The PDK used here is IHP SG13G2 with a modified .lib file: the timing, capacitance and power values were changed, while the .lef, .gds and wire RC files are unchanged. All results below are for the modified .lib, and differ from what the original PDK gives.

$ cat src/rtl/seq_divider.sv
// Restoring sequential unsigned divider: one quotient bit per RUN cycle,
// fixed latency, divide-by-zero is flagged and completes without iterating.
module seq_divider #(
  parameter int unsigned WIDTH = 32
) (
  input  logic             clk,
  input  logic             rst,
  input  logic             start,
  input  logic [WIDTH-1:0] dividend,
  input  logic [WIDTH-1:0] divisor,
  output logic             busy,
  output logic             done,
  output logic [WIDTH-1:0] quotient,
  output logic [WIDTH-1:0] remainder,
  output logic             div_by_zero
);

  localparam int unsigned CW = $clog2(WIDTH + 1);

  typedef enum logic [1:0] {
    IDLE,
    RUN,
    DONE
  } state_e;

  state_e           state_q, state_d;
  logic [WIDTH-1:0] dvd_q, dvd_d;
  logic [WIDTH-1:0] dvs_q, dvs_d;
  logic [WIDTH-1:0] rem_q, rem_d;
  logic [WIDTH-1:0] quo_q, quo_d;
  logic [WIDTH-1:0] rmd_q, rmd_d;
  logic             dbz_q, dbz_d;
  logic [CW-1:0]    cnt_q, cnt_d;

  logic [WIDTH-1:0] rem_sh;
  logic [WIDTH:0]   diff;
  logic             borrow;
  logic [WIDTH-1:0] rem_step;
  logic [WIDTH-1:0] dvd_step;

  // The bit shifted out of rem_q is carried separately: when it is set the
  // shifted value already exceeds any divisor, so no borrow can occur and
  // the low WIDTH bits of the difference are the exact new remainder.
  always_comb begin
    rem_sh   = {rem_q[WIDTH-2:0], dvd_q[WIDTH-1]};
    diff     = {1'b0, rem_sh} - {1'b0, dvs_q};
    borrow   = diff[WIDTH] & ~rem_q[WIDTH-1];
    rem_step = borrow ? rem_sh : diff[WIDTH-1:0];
    dvd_step = {dvd_q[WIDTH-2:0], ~borrow};
  end

  always_comb begin
    state_d = state_q;
    dvd_d   = dvd_q;
    dvs_d   = dvs_q;
    rem_d   = rem_q;
    quo_d   = quo_q;
    rmd_d   = rmd_q;
    dbz_d   = dbz_q;
    cnt_d   = cnt_q;

    case (state_q)
      IDLE, DONE: begin
        if (start) begin
          if (divisor == '0) begin
            state_d = DONE;
            quo_d   = '1;
            rmd_d   = dividend;
            dbz_d   = 1'b1;
          end else begin
            state_d = RUN;
            dvd_d   = dividend;
            dvs_d   = divisor;
            rem_d   = '0;
            cnt_d   = CW'(WIDTH);
          end
        end else if (state_q == DONE) begin
          state_d = IDLE;
        end
      end

      RUN: begin
        rem_d = rem_step;
        dvd_d = dvd_step;
        cnt_d = cnt_q - CW'(1);
        if (cnt_q == CW'(1)) begin
          state_d = DONE;
          quo_d   = dvd_step;
          rmd_d   = rem_step;
          dbz_d   = 1'b0;
        end
      end

      default: state_d = IDLE;
    endcase
  end

  always_ff @(posedge clk) begin
    if (rst) begin
      state_q <= IDLE;
      dvd_q   <= '0;
      dvs_q   <= '0;
      rem_q   <= '0;
      quo_q   <= '0;
      rmd_q   <= '0;
      dbz_q   <= 1'b0;
      cnt_q   <= '0;
    end else begin
      state_q <= state_d;
      dvd_q   <= dvd_d;
      dvs_q   <= dvs_d;
      rem_q   <= rem_d;
      quo_q   <= quo_d;
      rmd_q   <= rmd_d;
      dbz_q   <= dbz_d;
      cnt_q   <= cnt_d;
    end
  end

  always_comb begin
    busy        = (state_q == RUN);
    done        = (state_q == DONE);
    quotient    = quo_q;
    remainder   = rmd_q;
    div_by_zero = dbz_q;
  end

endmodule

$ cat config.mk
export PLATFORM = ihp-sg13g2
export DESIGN_NAME = seq_divider
export DESIGN_NICKNAME = d
export VERILOG_FILES = /design/src/rtl/seq_divider.sv
export SDC_FILE = /design/constraint.sdc
export NUM_CORES = 1
export LEC_CHECK = 0
export BUFFER_PORTS_ARGS = -buffer_cell sg13g2_buf_4
export CAP_MARGIN = 40
export CORE_ASPECT_RATIO = 0.75
export CORE_MARGIN = 35
export CORE_UTILIZATION = 60
export CTS_CLUSTER_DIAMETER = 120
export DETAILED_ROUTE_END_ITERATION = 16
export LIB_FILES = /design/modified/sg13g2_stdcell_typ_1p20V_25C.lib
export PLACE_DENSITY = 0.84
export SKIP_CTS_REPAIR_TIMING = 1
export SYNTH_ARGS = -nofsm -noshare
export SYNTH_HDL_FRONTEND = slang
export SYNTH_SLANG_ARGS = --single-unit
$ cat constraint.sdc
create_clock -name clk -period 4.6 [get_ports clk]
set_clock_uncertainty 0.05 [all_clocks]
set_input_delay 0.92 -clock clk [delete_from_list [all_inputs] [get_ports clk]]
set_output_delay 0.92 -clock clk [all_outputs]
set_load 0.01 [all_outputs]
$ cat ihp-sg13g2_excerpts/config.mk
# Some lines of ihp-sg13g2/config.mk
# A value set with ?= is a default, which the design's own settings replace.
export DONT_USE_CELLS += \
sg13g2_lgcp_1 \
sg13g2_sighold \
sg13g2_slgcp_1 \
sg13g2_dfrbp_2
export IO_PLACER_V ?= Metal2
export IO_PLACER_H ?= Metal3
export MIN_ROUTING_LAYER    ?= Metal2
export MAX_ROUTING_LAYER    ?= Metal5
$ cat ihp-sg13g2_excerpts/tech.lef
# Some lines of ihp-sg13g2/lef/sg13g2_tech.lef
LAYER Metal1
  TYPE ROUTING ;
  DIRECTION HORIZONTAL ;
  PITCH 0.42 ;
  WIDTH 0.16 ;
END Metal1
LAYER Metal2
  TYPE ROUTING ;
  DIRECTION VERTICAL ;
  PITCH 0.48 ;
  WIDTH 0.20 ;
END Metal2
LAYER Metal3
  TYPE ROUTING ;
  DIRECTION HORIZONTAL ;
  PITCH 0.42 ;
  WIDTH 0.20 ;
END Metal3
LAYER Metal4
  TYPE ROUTING ;
  DIRECTION VERTICAL ;
  PITCH 0.48 ;
  WIDTH 0.20 ;
END Metal4
LAYER Metal5
  TYPE ROUTING ;
  DIRECTION HORIZONTAL ;
  PITCH 0.42 ;
  WIDTH 0.20 ;
END Metal5
# Some lines of ihp-sg13g2/lef/sg13g2_stdcell.lef
SITE CoreSite
  CLASS CORE ;
  SIZE 0.48 BY 3.78 ;
END CoreSite
$ cat ihp-sg13g2_excerpts/setRC.tcl
# Some lines of ihp-sg13g2/setRC.tcl
# Resistance in kohm and capacitance in pF, per um of wire. Final timing uses extracted values instead.
set_layer_rc -layer Metal2 -resistance 2.53519E-03 -capacitance 1.69121E-04
set_layer_rc -layer Metal3 -resistance 1.54329E-03 -capacitance 1.82832E-04
set_layer_rc -layer Metal4 -resistance 6.31424E-04 -capacitance 1.66454E-04
set_layer_rc -layer Metal5 -resistance 6.84051E-04 -capacitance 8.57431E-05
set_wire_rc -signal -resistance 2.07259E-03 -capacitance 1.73072E-04
set_wire_rc -clock -resistance 2.48603E-03 -capacitance 1.44812E-04
$ cat ihp-sg13g2_excerpts/modified/cells.lib
/* modified .lib: these are not the original PDK's values */
/* An excerpt, not the whole library; the values are the modified ones that the flow read. It holds,
   for a selection of cell families, the type with the most instances after synthesis of the first
   run. Some cells of the worst setup path after layout of the first run are included. Some of that
   path's arcs have their delay table, with only the index points near the path's slews and loads.
   Where several tables fit an arc's edges, the slowest sets its delay; tables that set no delay on
   this path are left out. The other tables are samples, cut to their first index points. Other
   cells, attributes and tables are omitted. */
/* /design/modified/sg13g2_stdcell_typ_1p20V_25C.lib (modified) */
library (sg13g2_stdcell_typ_1p20V_25C) {
  delay_model : table_lookup;
  capacitive_load_unit (1,pf);
  leakage_power_unit : "1pW";
  time_unit : "1ns";
  voltage_unit : "1V";
  input_threshold_pct_fall : 50;
  input_threshold_pct_rise : 50;
  nom_voltage : 1.2;
  output_threshold_pct_fall : 50;
  output_threshold_pct_rise : 50;
  slew_lower_threshold_pct_fall : 20;
  slew_lower_threshold_pct_rise : 20;
  slew_upper_threshold_pct_fall : 80;
  slew_upper_threshold_pct_rise : 80;
  power_lut_template (POWER_7x7ds1) {
    variable_1 : input_transition_time;
    variable_2 : total_output_net_capacitance;
  }
  lu_table_template (TIMING_DELAY_7x7ds1) {
    variable_1 : input_net_transition;
    variable_2 : total_output_net_capacitance;
  }
  power_lut_template (passive_POWER_7x1ds1) {
    variable_1 : input_transition_time;
  }
  cell (sg13g2_a21oi_1) {
    area : 9.072;
    cell_leakage_power : 148.82;
    pin (Y) {
      direction : "output";
      function : "!((A1*A2)+B1)";
    }
    pin (A1) {
      direction : "input";
      capacitance : 0.00349615;
    }
    pin (A2) {
      direction : "input";
      capacitance : 0.00353741;
    }
    pin (B1) {
      direction : "input";
      capacitance : 0.00333882;
    }
  }
  cell (sg13g2_a221oi_1) {
    area : 14.5152;
    pin (Y) {
      direction : "output";
      function : "!((A1*A2)+(B1*B2)+C1)";
      timing () {
        related_pin : "B2";
        timing_sense : negative_unate;
        timing_type : combinational;
        when : "(A1 * !A2 * B1 * !C1)";
        cell_rise (TIMING_DELAY_7x7ds1) {
          index_1 ("0.0966, 0.174, 0.3294");
          index_2 ("0.001, 0.0234");
          values ( \
            "0.16352, 0.405108", \
            "0.188987, 0.437209", \
            "0.228071, 0.499187" \
          );
        }
      }
    }
    pin (A1) {
      direction : "input";
      capacitance : 0.0034412;
    }
    pin (A2) {
      direction : "input";
      capacitance : 0.00348287;
    }
    pin (B1) {
      direction : "input";
      capacitance : 0.00339245;
    }
    pin (B2) {
      direction : "input";
      capacitance : 0.00350388;
    }
    pin (C1) {
      direction : "input";
      capacitance : 0.00331284;
    }
  }
  cell (sg13g2_and2_1) {
    area : 9.072;
    cell_leakage_power : 205.039;
    pin (X) {
      direction : "output";
      function : "(A*B)";
      timing () {
        related_pin : "A";
        timing_sense : positive_unate;
        timing_type : combinational;
        cell_rise (TIMING_DELAY_7x7ds1) {
          index_1 ("0.0186, 0.0966, 0.174");
          index_2 ("0.001, 0.0234, 0.039");
          values ( \
            "0.0649715, 0.13238, 0.175209", \
            "0.0965175, 0.16488, 0.207635", \
            "0.117219, 0.186391, 0.229367" \
          );
        }
      }
    }
    pin (A) {
      direction : "input";
      capacitance : 0.00244086;
    }
    pin (B) {
      direction : "input";
      capacitance : 0.00243468;
    }
  }
  cell (sg13g2_buf_1) {
    area : 7.2576;
    cell_leakage_power : 188.642;
    pin (X) {
      direction : "output";
      function : "A";
      timing () {
        related_pin : "A";
        timing_sense : positive_unate;
        timing_type : combinational;
        cell_fall (TIMING_DELAY_7x7ds1) {
          index_1 ("0.174, 0.3294, 0.6408");
          index_2 ("0.039, 0.0648");
          values ( \
            "0.194552, 0.250993", \
            "0.224961, 0.281465", \
            "0.266825, 0.323194" \
          );
        }
      }
    }
    pin (A) {
      direction : "input";
      capacitance : 0.00276134;
    }
  }
  cell (sg13g2_dfrbpq_1) {
    area : 48.9888;
    cell_leakage_power : 592.199;
    pin (Q) {
      direction : "output";
      function : "IQ";
      timing () {
        related_pin : "CLK";
        timing_sense : non_unate;
        timing_type : rising_edge;
        cell_rise (TIMING_DELAY_7x7ds1) {
          index_1 ("0.0186, 0.0966");
          index_2 ("0.0234, 0.039");
          values ( \
            "0.296885, 0.354928", \
            "0.348001, 0.4062" \
          );
        }
      }
    }
    pin (CLK) {
      direction : "input";
      capacitance : 0.0026035;
      internal_power () {
        rise_power (passive_POWER_7x1ds1) {
          index_1 ("0.0186, 0.0966");
          values ( \
            "0.0164597, 0.0158841" \
          );
        }
      }
    }
    pin (D) {
      direction : "input";
      capacitance : 0.00133444;
    }
    pin (RESET_B) {
      direction : "input";
      capacitance : 0.00478146;
    }
    ff (IQ,IQN) {
      clear : "RESET_B'";
      clocked_on : "CLK";
      next_state : "D";
    }
  }
  cell (sg13g2_inv_1) {
    area : 5.4432;
    cell_leakage_power : 68.0435;
    pin (Y) {
      direction : "output";
      function : "!(A)";
      timing () {
        related_pin : "A";
        timing_sense : negative_unate;
        timing_type : combinational;
        cell_rise (TIMING_DELAY_7x7ds1) {
          index_1 ("0.0186, 0.0966");
          index_2 ("0.001, 0.0234, 0.039");
          values ( \
            "0.0320809, 0.132439, 0.199894", \
            "0.0621401, 0.198711, 0.268854" \
          );
        }
      }
    }
    pin (A) {
      direction : "input";
      capacitance : 0.00272408;
    }
  }
  cell (sg13g2_mux2_1) {
    area : 18.144;
    cell_leakage_power : 288.217;
    pin (X) {
      direction : "output";
      function : "(!S*A0)+(S*A1)";
      timing () {
        related_pin : "A0";
        timing_sense : positive_unate;
        timing_type : combinational;
        cell_rise (TIMING_DELAY_7x7ds1) {
          index_1 ("0.0186, 0.0966");
          index_2 ("0.001, 0.0234");
          values ( \
            "0.117421, 0.222382", \
            "0.170204, 0.27566" \
          );
        }
      }
    }
    pin (A0) {
      direction : "input";
      capacitance : 0.00275274;
    }
    pin (A1) {
      direction : "input";
      capacitance : 0.00285576;
    }
    pin (S) {
      direction : "input";
      capacitance : 0.00499981;
    }
  }
  cell (sg13g2_nand2_1) {
    area : 7.2576;
    cell_leakage_power : 108.057;
    pin (Y) {
      direction : "output";
      function : "!(A*B)";
      internal_power () {
        related_pin : "B";
        rise_power (POWER_7x7ds1) {
          index_1 ("0.0186, 0.0966, 0.174");
          index_2 ("0.001, 0.0234, 0.039");
          values ( \
            "0.00318413, 0.00342496, 0.00338467", \
            "0.00293511, 0.00320275, 0.00321124", \
            "0.00312502, 0.00310209, 0.00316267" \
          );
        }
      }
    }
    pin (A) {
      direction : "input";
      capacitance : 0.00297251;
    }
    pin (B) {
      direction : "input";
      capacitance : 0.00306746;
    }
  }
  cell (sg13g2_nand4_1) {
    area : 10.8864;
    pin (Y) {
      direction : "output";
      function : "!(A*B*C*D)";
      timing () {
        related_pin : "B";
        timing_sense : negative_unate;
        timing_type : combinational;
        cell_fall (TIMING_DELAY_7x7ds1) {
          index_1 ("0.174, 0.3294, 0.6408");
          index_2 ("0.001, 0.0234");
          values ( \
            "0.135177, 0.364566", \
            "0.166337, 0.429189", \
            "0.210192, 0.536434" \
          );
        }
      }
    }
    pin (A) {
      direction : "input";
      capacitance : 0.00295716;
    }
    pin (B) {
      direction : "input";
      capacitance : 0.00310065;
    }
    pin (C) {
      direction : "input";
      capacitance : 0.00311994;
    }
    pin (D) {
      direction : "input";
      capacitance : 0.00308932;
    }
  }
  cell (sg13g2_nor2_1) {
    area : 7.2576;
    cell_leakage_power : 149.262;
    pin (Y) {
      direction : "output";
      function : "!(A+B)";
      internal_power () {
        related_pin : "B";
        rise_power (POWER_7x7ds1) {
          index_1 ("0.0186, 0.0966, 0.174");
          index_2 ("0.001, 0.0234");
          values ( \
            "0.00395054, 0.00468944", \
            "0.003803, 0.00424148", \
            "0.00407553, 0.00420236" \
          );
        }
      }
    }
    pin (A) {
      direction : "input";
      capacitance : 0.00307109;
    }
    pin (B) {
      direction : "input";
      capacitance : 0.00294825;
    }
  }
  cell (sg13g2_nor2b_1) {
    area : 9.072;
    pin (Y) {
      direction : "output";
      function : "!(A+!B_N)";
      timing () {
        related_pin : "A";
        timing_sense : negative_unate;
        timing_type : combinational;
        cell_fall (TIMING_DELAY_7x7ds1) {
          index_1 ("0.174, 0.3294, 0.6408");
          index_2 ("0.001, 0.0234, 0.039, 0.0648");
          values ( \
            "0.0920734, 0.260514, 0.334912, 0.442319", \
            "0.116203, 0.347378, 0.443268, 0.573782", \
            "0.1474, 0.474488, 0.60513, 0.777505" \
          );
        }
      }
    }
    pin (A) {
      direction : "input";
      capacitance : 0.00295271;
    }
    pin (B_N) {
      direction : "input";
      capacitance : 0.00228859;
    }
  }
  cell (sg13g2_o21ai_1) {
    area : 9.072;
    cell_leakage_power : 226.686;
    pin (Y) {
      direction : "output";
      function : "!((A1+A2)*B1)";
      timing () {
        related_pin : "A1";
        timing_sense : negative_unate;
        timing_type : combinational;
        cell_rise (TIMING_DELAY_7x7ds1) {
          index_1 ("0.0966, 0.174, 0.3294");
          index_2 ("0.0234, 0.039");
          values ( \
            "0.261153, 0.370945", \
            "0.28944, 0.399635", \
            "0.341211, 0.456033" \
          );
        }
      }
    }
    pin (A1) {
      direction : "input";
      capacitance : 0.00350641;
    }
    pin (A2) {
      direction : "input";
      capacitance : 0.00347422;
    }
    pin (B1) {
      direction : "input";
      capacitance : 0.00333802;
    }
  }
  cell (sg13g2_or3_1) {
    area : 12.7008;
    cell_leakage_power : 179.227;
    pin (X) {
      direction : "output";
      function : "(A+B+C)";
      timing () {
        related_pin : "A";
        timing_sense : positive_unate;
        timing_type : combinational;
        cell_rise (TIMING_DELAY_7x7ds1) {
          index_1 ("0.0186, 0.0966, 0.174");
          index_2 ("0.001, 0.0234");
          values ( \
            "0.0948979, 0.19433", \
            "0.155, 0.255011", \
            "0.195861, 0.297478" \
          );
        }
      }
    }
    pin (A) {
      direction : "input";
      capacitance : 0.00342438;
    }
    pin (B) {
      direction : "input";
      capacitance : 0.00333647;
    }
    pin (C) {
      direction : "input";
      capacitance : 0.00317207;
    }
  }
  cell (sg13g2_tiehi) {
    area : 7.2576;
    cell_leakage_power : 57.4854;
    pin (L_HI) {
      direction : "output";
      function : "1";
    }
  }
  cell (sg13g2_xnor2_1) {
    area : 14.5152;
    cell_leakage_power : 229.825;
    pin (Y) {
      direction : "output";
      function : "!(A^B)";
      timing () {
        related_pin : "B";
        timing_sense : non_unate;
        timing_type : combinational;
        cell_fall (TIMING_DELAY_7x7ds1) {
          index_1 ("0.0186, 0.0966, 0.174, 0.3294");
          index_2 ("0.001, 0.0234");
          values ( \
            "0.0438053, 0.143899", \
            "0.0709071, 0.182245", \
            "0.087489, 0.214916", \
            "0.108887, 0.26883" \
          );
        }
      }
    }
    pin (A) {
      direction : "input";
      capacitance : 0.0059591;
    }
    pin (B) {
      direction : "input";
      capacitance : 0.00539361;
    }
  }
}
Results with the modified .lib:
; Yosys cells after proc, flatten, opt, wreduce, memory -nomap -nowiden
; Cells that the tools add are included.
; Widths: inputs -> output; s select.
[word_totals]
regBits = 169
latchBits = 0
ramBits = 0
mem_bits_ro = 0
input_bits = 67
out_inout_bits = 67
elab_cells = 57
n_memories = 0
[classes]
n_addsub = 2
multipliers = 0
n_div = 0
magnitude_cmp = 0
n_eq_ne = 8
n_shift = 0
muxes = 27
bitwise_logic = 4
n_reduce_logical = 8
[op_table]
columns = operator, count
row1 = $mux 32, 11
row2 = $pmux 32 s2, 4
row3 = $sub 32x32->33, 1
row4 = $logic_not 32->1, 1
row5 = $mux 6, 2
row6 = $pmux 6 s2, 1
row7 = $mux 2, 4
row8 = $eq 6x1->1 const B, 1
row9 = $ne 2x2->1 const B, 3
row10 = $reduce_and 3->1, 2
row11 = $sub 6x1->6 const B, 1
row12 = $pmux 2 s2, 1
row13 = $reduce_and 4->1, 1
row14 = $mux 1, 3
row15 = $ne 3x3->1 const B, 1
row16 = $not 1->1, 3
row17 = $eq 2x1->1 const B, 1
row18 = $eq 2x2->1 const B, 1
row19 = $logic_not 2->1, 1
row20 = $ne 2x1->1 const B, 1
row21 = $pmux 1 s2, 1
row22 = $reduce_and 2->1, 1
row23 = $reduce_bool 2->1, 1
row24 = $reduce_or 2->1, 1
row25 = $and 1x1->1, 1

; Depth between registers and ports, before layout
; Gate-level depths: netlist of the first run.
[depth]
word_depth = 5
depth_mapped = 16
ltp_nobuf = 12

; Worst setup path before layout of the first run
; OpenSTA, ideal clock, no wires.
[synth_path]
kind = register to register
startpoint = register dvs_q[17]
endpoint = register rmd_q[21], in the netlist remainder[21]
setup_ns = 0.193
arrival_ns = 2.761
required_time_ns = 4.357
path_slack_ns = 1.596
path_stages_with_launch = 15
path_buffers = 2
synth_period_minus_slack_ns = 3.004
cell_sequence = dfrbpq_1 > nor2b_2 > nor4_2 > nand4_1 > nor2_2 > a221oi_1 > buf_4 > a221oi_1 > a221oi_1 > o21ai_1 > buf_4 > nand2_2 > a21oi_1 > mux2_1 > a221oi_1
[synth_between]
elab_chain_cells = 5
[synth_lines]
columns = item, line
row1 = from (decl), 28  ; logic [WIDTH-1:0] dvs_q, dvs_d;
row2 = from (signal assigned), 111  ; dvs_q <= dvs_d;
row3 = $sub 32x32->33 (*), 46  ; diff = {1'b0, rem_sh} - {1'b0, dvs_q};
row4 = $and 1x1->1, 47  ; borrow = diff[WIDTH] & ~rem_q[WIDTH-1];
row5 = $mux 32 (*), 48  ; rem_step = borrow ? rem_sh : diff[WIDTH-1:0];
row6 = $mux 32 (*), 86  ; if (cnt_q == CW'(1)) begin
row7 = $pmux 32 s2 (*), 62  ; case (state_q)
row8 = to (signal assigned), 114  ; rmd_q <= rmd_d;
row9 = to (decl), 31  ; logic [WIDTH-1:0] rmd_q, rmd_d;
; Mark *: on every way between the ends. The rest lies on a longest branch, timed or not. The select of a mux whose other input is x is not followed.
; A chain may end at the register's enable or synchronous reset.

; Worst setup path in the final report of the first run
[layout_path]
startpoint = register rem_q[13]
endpoint = register rmd_q[2], in the netlist remainder[2]
[layout_between]
elab_chain_cells = 5
[layout_lines]
columns = item, line
row1 = from (decl), 29  ; logic [WIDTH-1:0] rem_q, rem_d;
row2 = from (signal assigned), 112  ; rem_q <= rem_d;
row3 = $sub 32x32->33, 46
row4 = $and 1x1->1, 47
row5 = $mux 32, 48
row6 = $mux 32, 86
row7 = $pmux 32 s2, 62
; No other way between the ends. The select of a mux whose other input is x is not followed.

; The excerpt's cells in the synthesized netlist of the first run
[synth_cell_usage]
columns = lib_cell, count, area_um2
row1 = dfrbpq_1, 169, 8279.1
row2 = nand2_1, 144, 1045.1
row3 = nor2_1, 138, 1001.5
row4 = o21ai_1, 86, 780.2
row5 = buf_1, 81, 587.9
row6 = a21oi_1, 71, 644.1
row7 = xnor2_1, 48, 696.7
row8 = a221oi_1, 43, 624.2
row9 = and2_1, 40, 362.9
row10 = mux2_1, 34, 616.9
row11 = inv_1, 33, 179.6
row12 = nor2b_1, 29, 263.1
row13 = nand4_1, 13, 141.5
row14 = or3_1, 9, 114.3
row15 = tiehi, 1, 7.3
row16 = other types (20), 253, 2663.3
row17 = all cells, 1192, 18007.7

; Slew, load and delay along the final worst setup path of the first run
; Loads are pin plus wire capacitance. Wire resistance can move a delay away from a plain table lookup.
[layout_path_start]
kind = register to register
launch_clock_arrival_ns = 0.3913
[layout_path_arcs]
columns = lib_cell, pins, edges, wire_delay_in_ns, input_transition_ns, fanout, load_pF, arc_delay_ns, out_arrival_ns
row1 = dfrbpq_1, CLK -> Q, rise -> rise, 0.0000, 0.0279, 8, 0.0386, 0.3594, 0.7506
row2 = nor2b_1, A -> Y, rise -> fall, 0.0004, 0.2164, 4, 0.0254, 0.2944, 1.0455
row3 = nor4_2, B -> Y, fall -> rise, 0.0004, 0.2062, 2, 0.0075, 0.3268, 1.3726
row4 = nand4_1, B -> Y, rise -> fall, 0.0000, 0.2311, 2, 0.0112, 0.2572, 1.6299
row5 = nor2_2, A -> Y, fall -> rise, 0.0001, 0.2026, 1, 0.0060, 0.1643, 1.7942
row6 = a221oi_1, A2 -> Y, rise -> fall, 0.0000, 0.1341, 5, 0.0294, 0.2810, 2.0753
row7 = a221oi_1, B2 -> Y, fall -> rise, 0.0007, 0.2567, 4, 0.0193, 0.4224, 2.4984
row8 = a221oi_1, C1 -> Y, rise -> fall, 0.0000, 0.3820, 4, 0.0178, 0.2273, 2.7258
row9 = o21ai_1, A1 -> Y, fall -> rise, 0.0002, 0.1882, 7, 0.0352, 0.3778, 3.1039
row10 = nand2_2, A -> Y, rise -> fall, 0.0003, 0.3790, 8, 0.0638, 0.3773, 3.4815
row11 = buf_1, A -> X, fall -> fall, 0.0008, 0.3006, 8, 0.0486, 0.2398, 3.7221
row12 = nor2_2, A -> Y, fall -> rise, 0.0009, 0.1533, 1, 0.0105, 0.1803, 3.9032
row13 = xnor2_1, B -> Y, rise -> fall, 0.0002, 0.1228, 2, 0.0156, 0.1527, 4.0561
row14 = a221oi_1, A1 -> Y, fall -> rise, 0.0003, 0.1236, 1, 0.0049, 0.2132, 4.2696
[layout_path_end]
arrival_ns = 4.2696
required_time_ns = 4.7273
path_slack_ns = 0.4577

Results with the modified .lib:
==> results.md, run 1 <==
- Crit start category: flip-flop
- Fin util: 79.1%
- Clock sinks: between 150 and 200
- Hold EP: rem_q[20]
- Global route total overflow: 0
- Arrival @ worst endpoint: 4270 ps
- Status: complete, but fails checks
- Pleak: 663 nW
- Post-route cell area: 0.0227 mm²
- Largest net degree at the start of global routing: 17
- CP Capture Type: flip-flop
- Max incr delay on CP: 420 ps
- XOR/XNOR Fraction of Synth Area: 4.92%
- RSZ-0062 raised after global routing: false
- Number of H-tree levels: 5
- Die area: 0.0594 mm²
- Via count: between 9000 and 10000
- Die height: 220 µm
- R2r setup slk: ~460 ps
- Cells on Worst Hold Path: 2
- Netlist Area Pre-Place: 0.0180 mm²
- Worst reg2reg path depth: 13
- # setup viols final: 0
- Library cells used by synthesis: 35
- Vias in the first global route: approximately 9000
- TritonCTS clock tree: done
- Initial core utilization: 62.8%
- Tap Cells: 0
- CTS root buf: buf_8
- Worst-margin pin slew: approximately 500 ps
- Num CTS Buffers: 49
- Buf+Inv Stages, Crit Path: 1
- First-pass GRT wire length: 63.9 mm
- Reg-to-reg startpoint: rem_q[13]
- Post-synthesis simple-gate area fraction: between 20% and 30%
- DRC viols: 0
- Gp weighted congestion: 0.548
- Failing checks: max-fanout violations
- Worst-path clk slew: 30 ps
- N_diodes: 0
- Total global-route track usage: a little under a tenth
- Required time of the worst setup path: approximately 4700 ps
- NumNets Final: 1613
- Port Buffers: approximately 130
- CP dominant cell by count: a221oi_1
- Power Density: around 270 mW/mm²
- DR iter-0 viols: 508
- Fin Hold WS: 335 ps
- Slew Limit Fails: 0
- HP Start: rem_q[20]
- Max Root-Sink Buffers: 3
- Main combinational cell family by area after synthesis: simple AND/OR/NAND/NOR gates
- Core area: around 0.029 mm²
- Site Rows: 38
- Complex-gate fraction of the synthesized area: 13.0%
- Critical path's top delay family: simple AND/OR/NAND/NOR gates
- Placed cell area: 0.0211 mm²
- Post-synthesis sequential area ratio: 46.0%
- DRT Pass-1 Iters: 4
- Max cap viols: 0
- Critical Path Fanout Max: 8
- Synth Register Bits: 169
- Warnings from Yosys: 1
- Fmax: 0.241 GHz
- Final ANT Viol Nets: 0
- Ratio of final minimum period to clock period: roughly 90%
- Max_slew headroom: 79.5%
- CP Cell Sequence: nor2b_1 > nor4_2 > nand4_1 > nor2_2 > a221oi_1 > a221oi_1 > a221oi_1 > o21ai_1 > nand2_2 > buf_1 > nor2_2 > xnor2_1 > a221oi_1
- IO Pins: between 100 and 150
- Sum of negative setup slack: 0 ps
- Mean Syn Cell Area: 15.1 µm²
- Setup CP Type: reg -> reg
- Initial antenna violation count: 0
- IR drop worst, VDD: 5050 µV
- DPL Wire Length: roughly 34 mm
- Hold WC Path Type: reg -> reg
- CP max-delay cell: a221oi_1
- Commonest cells after routing, fill and taps aside: dfrbpq_1 (169), tiehi (169), nand2_1 (144)
- Via density: 5.96
- Post-DR wirelength/cell: about 27 µm
- Min cycle time layout: 4140 ps
- Area grow syn2layout: 25.9%
- R2r endpoint: remainder[2]
- Routed WL: about 42 mm
- Multiplexer share of the synthesized area: 3.43%
- Worst-skew pair later-pin latency: 390 ps
- Share of layout cells above drive strength 1: 13.5%
- Die Width: 270 µm
- Final Hold Viols: 0
- Post-Synthesis Cells: 1192
- Pins over their fanout limit: 1
worst max-delay path by stage:
stage / start / end / slack, ps / depth (start not counted)
2_1_floorplan: dvs_q[17] / remainder[21] / 1600 / 14
3_3_place_gp: divisor[3] / remainder[27] / 770 / 11
3_5_place_dp: rem_q[13] / remainder[8] / 570 / 13
4_1_cts: rem_q[13] / remainder[3] / 540 / 13
5_1_grt: rem_q[13] / remainder[1] / 190 / 13
6_report: rem_q[13] / remainder[2] / 460 / 13
synth_stat cells, drive strengths merged:
library cell	n	area share [%]
inv	33	1.0
dfrbpq	169	46
and4	1	0.081
tiehi	1	0.040
or4	2	0.16
a21oi	71	3.6
o21ai	86	4.3
nor4	21	1.4
and2	40	2.0
a22oi	6	0.36
nand4	13	0.79
or3	9	0.63
or2	9	0.45
a21o	18	1.3
and3	8	0.56
mux2	34	3.4
nor3	77	3.9
nand2	145	5.9
buf	92	4.1
nand3	23	1.2
nor2b	34	1.8
nand3b	3	0.21
a221oi	43	3.5
nor2	155	6.6
xor2	13	1.0
xnor2	48	3.9
nand2b	38	1.9
worst register-to-register path, stage by stage (launching register included):
cell and delay, ps:
dfrbpq_1 360, nor2b_1 290, nor4_2 330, nand4_1 260
nor2_2 160, a221oi_1 280, a221oi_1 420, a221oi_1 230
o21ai_1 380, nand2_2 380, buf_1 240, nor2_2 180
xnor2_1 150, a221oi_1 210
where the power goes:
part	internal [mW]	switching, mW	total, mW
combinational	0.360	0.369	0.729
sequential	3.12	0.0484	3.17
clock	1.65	0.513	2.16
per-stage QoR:
stage               cells  total power [mW]  worst slack [ps]
global placement     1495              3.89               774
CTS                  1553              6.05               535
finish               1553              6.06               458
detailed placement   1495              3.90               571
floorplan            1360              3.72              1600
global route         1553              6.19               193
sequential cells by signal, indices dropped and copies added (netlist names):
name / count
cnt_q: 6
rem_q: 32
dvd_q: 32
dvs_q: 32
state_q: 2
remainder: 32
div_by_zero: 1
quotient: 32
routing by layer:
| layer | track usage (%) | wire [µm] | vias to the layer above |
|---|---|---|---|
| Metal3 | 15.0 | 18900 | 259 |
| Metal2 | 21.9 | 21900 | 4232 |
| Metal5 | 0 | 10 | - |
| Metal4 | 0.365 | 1520 | 2 |
| Metal1 | - | - | 4757 |
final cells by class:
type,instances,area (µm²)
clock buffer,58,1570
sequential,169,8280
inverter,33,180
tie,169,1230
fill,1215,6000
multi-input combinational,897,8810
timing repair buffer,227,2620
cell families after synthesis:
kind of cell | after synthesis
multiplexers | 34
AO/OA/AOI/OAI | 224
flip-flops | 169
AND/OR/NAND/NOR | 578
XOR/XNOR | 61
other | 1
buffers and inverters | 125
No activity file was read; power rests on OpenSTA's default activity.
==> run 2: changes to the inputs <==
--- a/config.mk
+++ b/config.mk
@@ -5,6 +5,7 @@
 export SDC_FILE = /design/constraint.sdc
 export NUM_CORES = 1
 export LEC_CHECK = 0
+export ABC_CLOCK_PERIOD_IN_PS = 5000
 export BUFFER_PORTS_ARGS = -buffer_cell sg13g2_buf_4
 export CAP_MARGIN = 40
 export CORE_ASPECT_RATIO = 0.75
@@ -14,6 +15,7 @@
 export DETAILED_ROUTE_END_ITERATION = 16
 export LIB_FILES = /design/modified/sg13g2_stdcell_typ_1p20V_25C.lib
 export PLACE_DENSITY = 0.84
+export SETUP_SLACK_MARGIN = 0.1
 export SKIP_CTS_REPAIR_TIMING = 1
 export SYNTH_ARGS = -nofsm -noshare
 export SYNTH_HDL_FRONTEND = slang
==> constraint.sdc (replaced) <==
create_clock -name clk -period 5 [get_ports clk]
set_clock_uncertainty 0.05 [all_clocks]
set_input_delay 1 -clock clk [delete_from_list [all_inputs] [get_ports clk]]
set_output_delay 1 -clock clk [all_outputs]
set_load 0.01 [all_outputs]
Results with the modified .lib:
==> run 2 against run 1 <==
The flow still finishes with violations (max-fanout violations); critical path type unchanged; final cell count rose by 0.26%; register-to-register slack improved by 420 ps; sequential power fell by 8.2%; highest routed layer unchanged; first-iteration DRC count rose by 11%; power fell by 7.6%.
==> results.md, run 2 (synthesis results as in run 1) <==
- Status: complete, but fails checks
- Failing checks: max-fanout violations
- Tap Cells: 0 (unchanged)
- Site Rows: 38 (unchanged)
- Worst-margin pin slew: 600 ps (+85.6 ps)
- Clock network power share: 35.7% (about the same)
- Reg-to-reg startpoint: dvs_q[0]
- Number of H-tree levels: 5 (unchanged)
- Arrival @ worst endpoint: 4270 ps (about the same)
- Setup CP Type: reg -> reg
- Dpl ws: 981 ps (+409 ps)
- DPL Wire Length: 34.4 mm (+1.4%)
- FILL cells: 1193 (-1.8%)
- Min cycle time layout: 4120 ps (-20.3 ps)
- Max Root-Sink Buffers: 3 (unchanged)
- Worst reg2reg path depth: 13 (unchanged)
- Routed wl Metal4: 1.75 mm (+16%)
- Port Buffers: 133 (unchanged)
- Worst-skew pair later-pin latency: 400 ps (about the same)
- Post-route cell area: 0.0227 mm² (+0.14%)
- Sw Share: 15.6% (+0.28 points)
- Max cap viols: 0 (unchanged)
- IR drop worst, VDD: 7120 µV (+41%)
- Required time of the worst setup path: 5150 ps (+420 ps)
- Area grow syn2layout: 26.1%
- IO Pins: 134 (unchanged)
- Core area: 0.0287 mm² (unchanged)
- Die height: 220 µm (unchanged)
- Routed WL: 43.4 mm (+2.7%)
- Gp weighted congestion: 0.547 (about the same)
- Placed cell area: 0.0211 mm² (+0.15%)
- Largest net degree at the start of global routing: 17 (unchanged)
- Worst setup margin: 878 ps (+420 ps)
- Initial core utilization: 62.8% (unchanged)
- N_diodes: 0 (unchanged)
- Sum of negative setup slack: 0 ps (unchanged)
- Initial antenna violation count: 0 (unchanged)
- First-pass GRT wire length: 66.3 mm (+3.7%)
- Critical Path Fanout Max: 7 (-1)
- Routed Metal3 length: 19.2 mm (+1.8%)
- Ratio of final minimum period to clock period: 82.4% (-7.6 points)
- HP Start: remainder[0]
- Total global-route track usage: 9.45% (+0.29 points)
- Slew Limit Fails: 0 (unchanged)
- Final ANT Viol Nets: 0 (unchanged)
- CTS root buf: buf_8
- Reg power frac: 52.1% (-0.2 points)
- Fmax: 0.243 GHz (+0.49%)
- Power, Total: 5.59 mW (-7.6%)
- Die area: 0.0594 mm² (unchanged)
- Cells on Worst Hold Path: 2 (unchanged)
- Final Hold Viols: 0 (unchanged)
- Combinational power share: 12.2% (+0.2 points)
- RSZ-0062 raised after global routing: false
- DRC viols: 0 (unchanged)
- Vias in the first global route: 9465 (+2.9%)
- Power Density: 246 mW/mm² (-7.8%)
- Commonest cells after routing, fill and taps aside: dfrbpq_1 (169), tiehi (169), nand2_1 (144)
- Net load switching power: 875 µW (-5.9%)
- DR iter-0 viols: 564 (+11%)
- Post-DR wirelength/cell: 27.9 µm (+2.4%)
- Max_slew headroom: 76.1% (-3.4 points)
- Num CTS Buffers: 49 (unchanged)
- Worst-path clk slew: 30 ps (about the same)
- Finished Layout Cells: 1557 (+0.26%)
- NumNets Final: 1617 (+0.25%)
- Fin Hold WS: 359 ps (+24.8 ps)
- Pleak: 664 nW (+0.13%)
- Fin util: 79.2% (+0.11 points)
- DRT Pass-1 Iters: 4 (unchanged)
- Share of layout cells above drive strength 1: 13.6% (+0.029 points)
- Crit start category: flip-flop
- Placed insts: 1499 (+0.27%)
- Hold WC Path Type: reg -> reg
- Wire length on Metal2: 22.4 mm (+2.6%)
- Die Width: 270 µm (unchanged)
- Hold EP: remainder[0]
- CP Capture Type: flip-flop
- TritonCTS clock tree: done
- Pins over their fanout limit: 1 (unchanged)
- Clock sinks: 169 (unchanged)
- R2r setup slk: 880 ps (+420 ps)
- Via density: 6.02 (+1.0%)
- R2r endpoint: remainder[5]
- # setup viols final: 0 (unchanged)
- Global route total overflow: 0 (unchanged)
- P_int: 4.72 mW (-7.9%)
- Via count: 9368 (+1.3%)
==> run 2: changes by cell type in the layout (fill, tap and decap cells not counted), sizes merged <==
cell,previous run,this run
buf,285,289
==> run 2: worst max-delay path: stages (launching register included) <==
cell and delay [ps]:
dfrbpq_1 260, nor2b_1 410, a221oi_1 290, o21ai_1 180, nand2_1 190, a221oi_1 530, a221oi_1 360, a221oi_1 330
o21ai_1 310, nand2_2 230, buf_1 270, nor2_2 170, xnor2_1 160, a221oi_1 180
==> run 2: power groups by stage <==
stage	sequential [mW]	clock, mW	combinational (mW)
after global placement	2.93	0	0.649
final	2.91	2.00	0.682
after floorplan	2.92	0	0.501
after global routing	2.92	2.07	0.734
after detailed placement	2.93	0	0.662
after CTS	2.91	2.00	0.671
==> run 2: layout make-up <==
class / count / area [µm²] / area share [%]
multi-input cells: 897 / 8810 / 38.8
flip-flops and latches: 169 / 8280 / 36.5
repair buffers: 231 / 2650 / 11.7
clock buffers: 58 / 1570 / 6.91
tie cells: 169 / 1230 / 5.40
inverters: 33 / 180 / 0.791
==> run 2: worst max path at each step <==
stage / start / end / slack, ps
after floorplan: dvs_q[17] / remainder[21] / 2000
after global placement: divisor[3] / rem_q[6] / 1030
after CTS: dvs_q[0] / remainder[5] / 980
final: dvs_q[0] / remainder[5] / 880
after detailed placement: divisor[3] / rem_q[10] / 980
after global routing: dvs_q[0] / remainder[5] / 670
==> run 2: metal layers <==
layer   up-vias  global-route usage (%)  share of wire [%]
Metal1     4772                       -                  -
Metal2     4302                    23.2                 52
Metal3      292                    15.2                 44
Metal4        2                   0.222                4.0
Metal5        -                       0             0.0023
